## src/rtl/axis_egress.sv

```systemverilog
// Egress skid stage: internal AXI stream to external AXI stream, plus per-link frame statistics.
// Latency: 1 cycle from input accept to m_* valid; full throughput when the sink keeps m_tready high.
// Backpressure: s_tready is a flop (!skid valid); one extra beat is absorbed in SKID when the sink stalls.
module axis_egress #(
  parameter int DATA_WIDTH = 64,
  parameter int USER_WIDTH = 1,
  parameter int CNT_WIDTH  = 32
) (
  input  logic                  clk,
  input  logic                  rst_n,
  input  logic [DATA_WIDTH-1:0] s_tdata,
  input  logic                  s_tvalid,
  output logic                  s_tready,
  input  logic                  s_tlast,
  input  logic [USER_WIDTH-1:0] s_tuser,
  output logic [DATA_WIDTH-1:0] m_tdata,
  output logic                  m_tvalid,
  input  logic                  m_tready,
  output logic                  m_tlast,
  output logic [USER_WIDTH-1:0] m_tuser,
  output logic [CNT_WIDTH-1:0]  stat_pkt_count,
  output logic [CNT_WIDTH-1:0]  stat_err_count,
  output logic [CNT_WIDTH-1:0]  stat_beat_count,
  output logic                  in_frame
);

  // Output register (OUT)
  logic                  out_vld_q,  out_vld_d;
  logic [DATA_WIDTH-1:0] out_dat_q,  out_dat_d;
  logic                  out_last_q, out_last_d;
  logic [USER_WIDTH-1:0] out_user_q, out_user_d;

  // Skid register (SKID)
  logic                  skid_vld_q,  skid_vld_d;
  logic [DATA_WIDTH-1:0] skid_dat_q,  skid_dat_d;
  logic                  skid_last_q, skid_last_d;
  logic [USER_WIDTH-1:0] skid_user_q, skid_user_d;

  // Registered upstream ready
  logic                  s_rdy_q, s_rdy_d;

  // Statistics
  logic [CNT_WIDTH-1:0]  pkt_cnt_q,  pkt_cnt_d;
  logic [CNT_WIDTH-1:0]  err_cnt_q,  err_cnt_d;
  logic [CNT_WIDTH-1:0]  beat_cnt_q, beat_cnt_d;
  logic                  in_frame_q, in_frame_d;

  logic in_hs;
  logic out_hs;

  assign in_hs  = s_tvalid && s_rdy_q;
  assign out_hs = out_vld_q && m_tready;

  // Steer accepted beats into OUT or SKID and refill OUT from SKID as the sink drains.
  always_comb begin
    out_vld_d   = out_vld_q;
    out_dat_d   = out_dat_q;
    out_last_d  = out_last_q;
    out_user_d  = out_user_q;
    skid_vld_d  = skid_vld_q;
    skid_dat_d  = skid_dat_q;
    skid_last_d = skid_last_q;
    skid_user_d = skid_user_q;

    if (out_hs) begin
      if (skid_vld_q) begin
        // SKID is older than anything upstream; no input is accepted while it is full.
        out_vld_d  = 1'b1;
        out_dat_d  = skid_dat_q;
        out_last_d = skid_last_q;
        out_user_d = skid_user_q;
        skid_vld_d = 1'b0;
      end else if (in_hs) begin
        out_vld_d  = 1'b1;
        out_dat_d  = s_tdata;
        out_last_d = s_tlast;
        out_user_d = s_tuser;
      end else begin
        out_vld_d  = 1'b0;
      end
    end else if (!out_vld_q) begin
      // OUT empty implies SKID empty, so the beat goes straight to OUT.
      if (in_hs) begin
        out_vld_d  = 1'b1;
        out_dat_d  = s_tdata;
        out_last_d = s_tlast;
        out_user_d = s_tuser;
      end
    end else if (in_hs) begin
      // OUT stalled: park the beat that was already promised by s_tready.
      skid_vld_d  = 1'b1;
      skid_dat_d  = s_tdata;
      skid_last_d = s_tlast;
      skid_user_d = s_tuser;
    end

    s_rdy_d = !skid_vld_d;
  end

  // Count external beats, frames and errored frames; track position within a frame.
  always_comb begin
    pkt_cnt_d  = pkt_cnt_q;
    err_cnt_d  = err_cnt_q;
    beat_cnt_d = beat_cnt_q;
    in_frame_d = in_frame_q;
    if (out_hs) begin
      beat_cnt_d = beat_cnt_q + CNT_WIDTH'(1);
      in_frame_d = !out_last_q;
      if (out_last_q) begin
        pkt_cnt_d = pkt_cnt_q + CNT_WIDTH'(1);
        if (out_user_q[0]) begin
          err_cnt_d = err_cnt_q + CNT_WIDTH'(1);
        end
      end
    end
  end

  // State registers; reset discards any beats in flight.
  always_ff @(posedge clk or negedge rst_n) begin
    if (!rst_n) begin
      out_vld_q   <= 1'b0;
      out_dat_q   <= '0;
      out_last_q  <= 1'b0;
      out_user_q  <= '0;
      skid_vld_q  <= 1'b0;
      skid_dat_q  <= '0;
      skid_last_q <= 1'b0;
      skid_user_q <= '0;
      s_rdy_q     <= 1'b0;
      pkt_cnt_q   <= '0;
      err_cnt_q   <= '0;
      beat_cnt_q  <= '0;
      in_frame_q  <= 1'b0;
    end else begin
      out_vld_q   <= out_vld_d;
      out_dat_q   <= out_dat_d;
      out_last_q  <= out_last_d;
      out_user_q  <= out_user_d;
      skid_vld_q  <= skid_vld_d;
      skid_dat_q  <= skid_dat_d;
      skid_last_q <= skid_last_d;
      skid_user_q <= skid_user_d;
      s_rdy_q     <= s_rdy_d;
      pkt_cnt_q   <= pkt_cnt_d;
      err_cnt_q   <= err_cnt_d;
      beat_cnt_q  <= beat_cnt_d;
      in_frame_q  <= in_frame_d;
    end
  end

  assign s_tready        = s_rdy_q;
  assign m_tvalid        = out_vld_q;
  assign m_tdata         = out_dat_q;
  assign m_tlast         = out_last_q;
  assign m_tuser         = out_user_q;
  assign stat_pkt_count  = pkt_cnt_q;
  assign stat_err_count  = err_cnt_q;
  assign stat_beat_count = beat_cnt_q;
  assign in_frame        = in_frame_q;

endmodule

```

## config.mk

```make
export PLATFORM = ihp-sg13g2
export DESIGN_NAME = axis_egress
export DESIGN_NICKNAME = d
export VERILOG_FILES = /design/src/rtl/axis_egress.sv
export SDC_FILE = /design/constraint.sdc
export NUM_CORES = 1
export LEC_CHECK = 0
export ABC_AREA = 1
export BUFFER_PORTS_ARGS = -buffer_cell sg13g2_buf_1
export CORE_ASPECT_RATIO = 1.5
export CORE_MARGIN = 20
export CORE_UTILIZATION = 50
export DETAILED_ROUTE_END_ITERATION = 10
export GPL_ROUTABILITY_DRIVEN = 1
export MAX_ROUTING_LAYER = Metal4
export PLACE_DENSITY = 0.76
export SETUP_SLACK_MARGIN = 0.02
export SLEW_MARGIN = 20
export SYNTH_ARGS = -nofsm -noshare
export SYNTH_HDL_FRONTEND = slang
export SYNTH_SLANG_ARGS = --single-unit
```

## constraint.sdc

```tcl
create_clock -name clk -period 3.3 [get_ports clk]
set_input_delay 0.33 -clock clk [delete_from_list [all_inputs] [get_ports clk]]
set_output_delay 0.33 -clock clk [all_outputs]
set_load 0.02 [all_outputs]
```

==> flow_metrics.tcl, run 1 <==
set metrics [dict create \
    fillCellCount 1791 \
    synth_seq_area_share 0.614 \
    syn_inst 986 \
    cts_buffers 38 \
    die_x_um 197 \
    critPathRequiredTime_ns 3.47 \
    r2r_start "m_tvalid$_DFF_PN0_" \
    yosys_warnings 1 \
    wirelength_mm 35.9 \
    drt_first_iter_violations 379 \
    postCtsSetupBuffers 0 \
    dp_cells 1275 \
    synth_fp_nets 1056 \
    final.min_clock_period_ns 2.63 \
    cts-root-buf "buf_8" \
    drv_fanout 0 \
    avgRoutedWirePerCell_um 27.3 \
    path_cells "nand2_2 -> nor3_1 -> nand3_1 -> nor3_1 -> nand4_1 -> nor3_2 -> nand4_1 -> nor3_1 -> nand4_1 -> nand2_1 -> nand2_1" \
    start_util 0.513 \
    layout-drive-gt1-share 0.0486 \
    antenna_cells 0 \
    grt_overflow 0 \
    vias_per_cell 5.76 \
    synth.avg_cell_area_um2 18.8 \
    multi_input_area_um2 6070 \
    grt_pass1_wl_mm 54.8 \
    period_share 0.796 \
    dr_wl_metal4_um 768 \
    tns_ns 0 \
    port_buffers 234 \
    tightest_slew_ns 0.473 \
    synthMuxAreaShare 0.0628 \
    synthesis.area_um2 18500 \
    grt_pass1_vias 7684 \
    r2r_cells 11 \
    antenna_left 0 \
    ys.flop_type "dfrbpq_1" \
    drt-metal2-wl_mm 20.3 \
    post_cts_resize_count 0 \
    start_kind "flop" \
    hold_viol_final 0 \
    wl_metal3_mm 14.8 \
    nWellTaps 0 \
    grt_antenna_before_repair 0 \
    min_from "s_tdata[17]" \
    slew_headroom 0.811 \
    htree_levels 3 \
    clk_pin_slew_ns 0.02 \
    clk_path_buf_depth 3 \
    hold_ws_ns 0.218 \
    num_rows 61 \
    synthSimpleGateAreaFrac 0.132 \
    core_area_um2 36100 \
    synth-seq-cells 232 \
    cp_num_buf_inv 0 \
    r2r_slack_ns 0.67 \
    nets 1385 \
    leakage_nw 1010 \
    fmaxAchievable_mhz 381 \
    r2r_end "stat_err_count[31]$_DFFE_PN0P_" \
    drc 0 \
    crit_path_max_fanout 7 \
    clk_latency_ns 0.29 \
    cap_violations 0 \
    grt_max_degree 9 \
    dieHeight_um 276 \
    hold_depth 3 \
    max_stage_delay_ns 0.33 \
    synth_compound_area_frac 0.0810 \
    irDropWorstVdd_mv 5.28 \
    vias 7579 \
    area_delta_synth_final_pct 20.3 \
    setup_viol 0 \
    synth_cell_type_count 24 \
    synth_xor_xnor_area_share 0.0526 \
    boundaryPins 235 \
    status "finished clean" \
    cpMaxStageDelayCell "nand3_1" \
    regArea_um2 11400 \
    dieArea_um2 54300 \
    hold_path_class "in2reg" \
    path_class "reg2reg" \
    grt_usage 0.120 \
    finalMaxSlewViolations 0 \
    clock-sinks 232 \
    cts_tree "built" \
    dpl.hpwl_mm 28.7 \
    finClkSkew_ns 0.00539 \
    synth_comb_area_leader "simple AND/OR/NAND/NOR gates" \
    finalNonFillerCells 1316 \
    end_kind "flop" \
    place.gp.congestion 0.682 \
    rsz0062_at_grt "no" \
    cts_hold_buf 0 \
    power.density_nw_per_um2 402 \
    arrival_ns 2.80 \
    firstDrtPassIters 4 \
    whs_endpoint "skid_dat_q[17]$_DFFE_PN0P_" \
    critPathTopFamily "simple AND/OR/NAND/NOR gates" \
]
==> metrics by stage <==
stage           util  cell area (µm²)  total power, mW  worst slack [ns]
6_report       0.617            22300             8.96             0.673
5_1_grt        0.617            22300             9.29             0.308
4_1_cts        0.617            22300             9.01             0.643
3_5_place_dp   0.571            20600             6.59             0.452
3_3_place_gp   0.571            20600             6.54             0.552
2_1_floorplan      -            18500             6.03              1.22
==> area by class of cell <==
cell class | count | share of cell area
multi-input combinational | 575 | 0.273
inverter | 132 | 0.0325
clock buffer | 41 | 0.0747
sequential | 232 | 0.511
timing repair buffer | 336 | 0.110
==> report_power, final <==
group          total (mW)  switching [mW]  internal (mW)
clock network        2.41           0.803           1.61
registers            4.98           0.195           4.78
logic                1.57           0.932          0.638
total                8.96            1.93           7.03
==> metal layers <==
| layer | part of all wire | global-route usage |
|---|---|---|
| Metal2 | 0.57 | 0.234 |
| Metal3 | 0.41 | 0.125 |
| Metal4 | 0.021 | 0.0000809 |
| Metal5 | 0 | - |
==> how the worst max path moves through the flow <==
stage / from / end / slack [ns] / cells after the start
final: m_tvalid$_DFF_PN0_ / stat_err_count[31]$_DFFE_PN0P_ / 0.67 / 11
after global routing: m_tvalid$_DFF_PN0_ / stat_err_count[31]$_DFFE_PN0P_ / 0.31 / 11
after CTS: m_tvalid$_DFF_PN0_ / stat_err_count[31]$_DFFE_PN0P_ / 0.64 / 11
after detailed placement: m_tready / stat_err_count[31]$_DFFE_PN0P_ / 0.45 / 12
after global placement: m_tready / stat_err_count[31]$_DFFE_PN0P_ / 0.55 / 12
after floorplan: m_tready / stat_pkt_count[29]$_DFFE_PN0P_ / 1.22 / 14
==> state kept, by name, summed over array words and instances (netlist names), 32 cells and up <==
signal	flops
stat_pkt_count	32
stat_err_count	32
stat_beat_count	32
skid_dat_q	64
m_tdata	64
==> cells in the final DEF, fill, tap and decap left out <==
cell type  count
nor2_1        21
buf_16        32
nand2_1      104
mux2_1        64
xor2_1        21
nor3_1        17
nand3_1       76
xnor2_1       46
nor2b_1       15
and2_1         3
buf_1        336
nor2_2         3
inv_1        131
nor2b_2        4
o21ai_1      140
inv_4          1
a22oi_1        1
dfrbpq_1     232
nand2_2        7
nand4_1       17
a21oi_1       24
nor3_2         7
nor4_1         4
buf_8          9
nor4_2         1
==> worst reg2reg max path, delay by kind of cell, from the launching register on <==
| family | cells | stage delay (ns) |
|---|---|---|
| AND/OR/NAND/NOR | 11 | 2.30 |
| flip-flops | 1 | 0.22 |
==> synthesized netlist by cell type (all sizes together) (5+ instances only) <==
master	count	area (µm²)
nor3	24	269
nor2b	19	187
nor4	5	65.3
nand2	111	831
inv	132	724
nand4	17	185
buf	47	343
o21ai	140	1270
nor2	24	185
xor2	21	305
a21oi	24	218
xnor2	46	668
mux2	64	1160
nand3	76	689
dfrbpq	232	11400
==> cell families (layout without fill, tap and decap cells) <==
group	Yosys count	count (layout)
AND/OR/NAND/NOR	279	279
flip-flops	232	232
buffers and inverters	179	509
AO/OA/AOI/OAI	165	165
XOR/XNOR	67	67
multiplexers	64	64
Note: power is estimated with default switching activity, not from simulation.
==> run 2, diff against run 1 <==
- CORE_UTILIZATION: 50 -> 49
- PLACE_DENSITY: 0.76 -> 0.78
- clock period: 3.3 -> 2.4 ns (I/O delays scaled with it)
==> flow_metrics.tcl, run 2 (synthesized netlist as in run 1, its figures left out) <==
set metrics [dict create \
    core_area_um2 37100 \
    mostFrequentLayoutCells "349 x buf_1, 232 x dfrbpq_1, 140 x o21ai_1" \
    r2r_cells 16 \
    num_rows 62 \
    clock-sinks 232 \
    slew_headroom 0.872 \
    nets 1408 \
    irDropWorstVdd_mv 6.13 \
    clk_latency_ns 0.29 \
    dieArea_um2 55200 \
    layout-drive-gt1-share 0.0553 \
    cap_violations 0 \
    setup_viol 0 \
    final_util 0.605 \
    boundaryPins 235 \
    hold_viol_final 0 \
    path_cells "nand2_2 -> nor2_2 -> nand2_1 -> nor2b_2 -> nand2_1 -> nor2b_2 -> nand2_2 -> nor2b_2 -> nand2_1 -> nor2b_2 -> nand2_2 -> nor3_2 -> nand4_1 -> buf_1 -> o21ai_1 -> nor2b_1" \
    regArea_um2 11400 \
    nWellTaps 0 \
    grt_overflow 0 \
    hold_ws_ns 0.130 \
    grt_pass1_wl_mm 55.9 \
    cpMaxStageDelayCell "dfrbpq_1" \
    vias_per_cell 5.81 \
    rsz0062_at_grt "no" \
    r2r_slack_ns 0.24 \
    whs_endpoint "skid_last_q$_DFFE_PN0P_" \
    htree_levels 3 \
    finClkSkew_ns 0.00819 \
    critPathRequiredTime_ns 2.56 \
    area_delta_synth_final_pct 21.4 \
    arrival_ns 2.32 \
    grt_max_degree 9 \
    antenna_cells 0 \
    start_util 0.498 \
    final_area_um2 22500 \
    grt_antenna_before_repair 0 \
    firstDrtPassIters 5 \
    postCtsSetupBuffers 0 \
    avgRoutedWirePerCell_um 27.3 \
    drv_fanout 0 \
    fmaxAchievable_mhz 464 \
    finalMaxSlewViolations 0 \
    status "finished clean" \
    crit_cells 16 \
    end_kind "flop" \
    antenna_left 0 \
    drt_first_iter_violations 418 \
    grt_pass1_vias 8113 \
    hold_depth 3 \
    p_total_mw 12.3 \
    setup_slack_ns 0.243 \
    dp_slack_ns 0.100 \
    r2r_start "m_tvalid$_DFF_PN0_" \
    final_common_cell "buf_1" \
    final.min_clock_period_ns 2.16 \
    cts-root-buf "buf_8" \
    port_buffers 234 \
    post_cts_resize_count 0 \
    hold_path_class "in2reg" \
    cts_hold_buf 0 \
    critPathTopFamily "simple AND/OR/NAND/NOR gates" \
    cts_tree "built" \
    tightest_slew_ns 0.322 \
    max_stage_delay_ns 0.21 \
    dpl.hpwl_mm 29.3 \
    dp_cells 1298 \
    path_class "reg2reg" \
    place.gp.congestion 0.673 \
    min_from "s_tlast" \
    crit_top_cell "nor2b_2" \
    fillCellCount 1845 \
    tns_ns 0 \
    start_kind "flop" \
    period_share 0.899 \
    vias 7781 \
    leakage_nw 1060 \
    die_x_um 199 \
    dieHeight_um 278 \
    dpl_cell_area_um2 20800 \
    cp_num_buf_inv 1 \
    r2r_end "stat_beat_count[27]$_DFFE_PN0P_" \
    cts_buffers 38 \
    clk_pin_slew_ns 0.02 \
    clk_path_buf_depth 3 \
    power.density_nw_per_um2 549 \
    finalNonFillerCells 1339 \
    multi_input_area_um2 6070 \
    crit_path_max_fanout 6 \
    drc 0 \
    grt_usage 0.121 \
    wirelength_mm 36.5 \
]
run 2: how the worst max path moves through the flow:
| stage | startpoint | slack, ns | to |
|---|---|---|---|
| floorplan | m_tvalid$_DFF_PN0_ | 0.36 | stat_pkt_count[29]$_DFFE_PN0P_ |
| global placement | m_tready | 0.22 | stat_beat_count[30]$_DFFE_PN0P_ |
| detailed placement | m_tready | 0.10 | stat_beat_count[27]$_DFFE_PN0P_ |
| CTS | m_tvalid$_DFF_PN0_ | 0.25 | stat_beat_count[27]$_DFFE_PN0P_ |
| global route | m_tvalid$_DFF_PN0_ | 0.03 | stat_pkt_count[29]$_DFFE_PN0P_ |
| finish | m_tvalid$_DFF_PN0_ | 0.24 | stat_beat_count[27]$_DFFE_PN0P_ |
run 2: layout make-up:
class                   count  area share
multi-input cells         575       0.270
flip-flops and latches    232       0.506
inverters                 132      0.0322
clock buffers              41      0.0741
repair buffers            359       0.117
run 2: per-layer routing:
metal   global-route usage  vias up  wire [µm]
Metal5                   -        -          0
Metal4             0.00265        0       1110
Metal3               0.128      157      15200
Metal2               0.231     3482      20200
Metal1                   -     4142          -
run 2: worst register-to-register path: stages, from the launching register on:
cell	delay [ns]
dfrbpq_1	0.21
nand2_2	0.14
nor2_2	0.12
nand2_1	0.11
nor2b_2	0.08
nand2_1	0.10
nor2b_2	0.12
nand2_2	0.09
nor2b_2	0.09
nand2_1	0.10
nor2b_2	0.09
nand2_2	0.08
nor3_2	0.17
nand4_1	0.20
buf_1	0.14
o21ai_1	0.09
nor2b_1	0.12
run 2: where the power goes:
group / total [mW] / internal (mW) / switching, mW
Sequential: 6.84 / 6.58 / 0.261
Clock: 3.30 / 2.21 / 1.09
Combinational: 2.20 / 0.900 / 1.30
Total: 12.3 / 9.69 / 2.65
==> run 3, diff against run 2 <==
- BUFFER_PORTS_ARGS: -buffer_cell sg13g2_buf_1 -> -buffer_cell sg13g2_buf_4
==> flow_metrics.tcl, run 3 (synthesized netlist as in run 1, its figures left out) <==
set metrics [dict create \
    cts-root-buf "buf_8" \
    start_kind "flop" \
    finalMaxSlewViolations 0 \
    grt_antenna_before_repair 0 \
    dpl.hpwl_mm 30.0 \
    htree_levels 3 \
    r2r_start "m_tvalid$_DFF_PN0_" \
    nWellTaps 0 \
    setup_viol 0 \
    wirelength_mm 37.0 \
    tns_ns 0 \
    finClkSkew_ns 0.00673 \
    core_area_um2 37100 \
    rsz0062_at_grt "no" \
    status "finished clean" \
    leakage_nw 1020 \
    slew_headroom 0.833 \
    period_share 0.899 \
    power.density_nw_per_um2 527 \
    grt_max_degree 9 \
    critPathRequiredTime_ns 2.56 \
    boundaryPins 235 \
    area_delta_synth_final_pct 30.5 \
    mostFrequentLayoutCells "236 x buf_4, 232 x dfrbpq_1, 140 x o21ai_1" \
    hold_path_class "in2reg" \
    crit_end "stat_beat_count[25]$_DFFE_PN0P_" \
    nets 1400 \
    final_common_cell "buf_4" \
    clock-sinks 232 \
    clk_pin_slew_ns 0.03 \
    vias_per_cell 5.73 \
    num_rows 62 \
    arrival_ns 2.32 \
    vias 7625 \
    start_util 0.498 \
    layout-drive-gt1-share 0.235 \
    dieHeight_um 278 \
    fmaxAchievable_mhz 463 \
    dieArea_um2 55200 \
    grt_pass1_vias 7851 \
    drc 0 \
    cap_violations 0 \
    end_kind "flop" \
    fillCellCount 1722 \
    cts_tree "built" \
    firstDrtPassIters 4 \
    final.min_clock_period_ns 2.16 \
    grt_pass1_wl_mm 55.9 \
    drv_fanout 0 \
    antenna_left 0 \
    irDropWorstVdd_mv 9.75 \
    grt_usage 0.122 \
    antenna_cells 0 \
    startpoint "m_tvalid$_DFF_PN0_" \
    die_x_um 199 \
    hold_ws_ns 0.124 \
    cts_hold_buf 0 \
    r2r_end "stat_beat_count[25]$_DFFE_PN0P_" \
    grt_overflow 0 \
    drt_first_iter_violations 293 \
    clk_latency_ns 0.29 \
    place.gp.congestion 0.658 \
    tightest_slew_ns 0.420 \
    cts_buffers 38 \
    min_from "s_tdata[58]" \
    r2r_cells 17 \
    avgRoutedWirePerCell_um 27.8 \
    crit_path_max_fanout 7 \
    path_class "reg2reg" \
    r2r_slack_ns 0.24 \
    port_buffers 234 \
    hold_viol_final 0 \
    clk_path_buf_depth 3 \
]
run 3: changes by cell type in the layout (fill, tap and decap cells not counted), sizes merged:
cell | before | now
buf | 400 | 392
run 3: how the worst min path moves through the flow:
stage                                     end  slack [ns]  cells after the start
2_1_floorplan              s_tready$_DFF_PN0_        0.27                      1
3_3_place_gp   stat_pkt_count[31]$_DFFE_PN0P_        0.27                      1
3_5_place_dp   stat_pkt_count[31]$_DFFE_PN0P_        0.27                      1
4_1_cts            skid_dat_q[48]$_DFFE_PN0P_        0.10                      3
5_1_grt            skid_dat_q[58]$_DFFE_PN0P_        0.09                      3
6_report           skid_dat_q[58]$_DFFE_PN0P_        0.12                      3
run 3: timing repair:
item,in CTS,in global routing
endpoints found under the setup margin,0,4
gates resized for setup,0,2
setup buffers,0,3
run 3: cell type report:
class / count / area (µm²) / area share
Sequential cell: 232 / 11400 / 0.471
Multi-Input combinational cell: 575 / 6090 / 0.252
Timing Repair Buffer: 351 / 4310 / 0.178
Clock buffer: 41 / 1660 / 0.0689
Inverter: 132 / 724 / 0.0300
run 3: layer usage:
| layer | track usage | routed length, µm | vias to the layer above |
|---|---|---|---|
| Metal5 | - | 0 | - |
| Metal4 | 0.00112 | 1130 | 0 |
| Metal3 | 0.128 | 15200 | 123 |
| Metal1 | - | - | 4130 |
| Metal2 | 0.233 | 20700 | 3372 |
run 3: critical path: stages (launching register included):
cell and delay (ns):
dfrbpq_1 0.21, nand2_2 0.17, nor2_2 0.12, nand2_1 0.11, nor2b_2 0.09, nand2_1 0.10
nor2b_2 0.11, nand2_2 0.10, nor2b_2 0.09, nand2_1 0.11, nor2b_2 0.09, nand2_2 0.09
nor3_2 0.09, buf_1 0.14, nand3_1 0.15, nor2b_1 0.12, a21oi_1 0.08, nor2b_1 0.06
run 3: through the flow:
stage / utilization / setup slack (ns) / area, µm² / std cells / power [mW]
2_1_floorplan: - / 0.364 / 18500 / 986 / 8.29
3_3_place_gp: 0.605 / 0.163 / 22400 / 1287 / 9.39
3_5_place_dp: 0.605 / 0.0570 / 22400 / 1287 / 9.47
4_1_cts: 0.650 / 0.138 / 24100 / 1328 / 12.8
5_1_grt: 0.650 / 0.0283 / 24100 / 1331 / 13.2
6_report: 0.650 / 0.242 / 24100 / 1331 / 12.7
run 3: report_power, final:
part | total [mW] | internal, mW | switching (mW)
logic | 2.55 | 1.23 | 1.32
registers | 6.87 | 6.58 | 0.290
clock network | 3.32 | 2.21 | 1.11
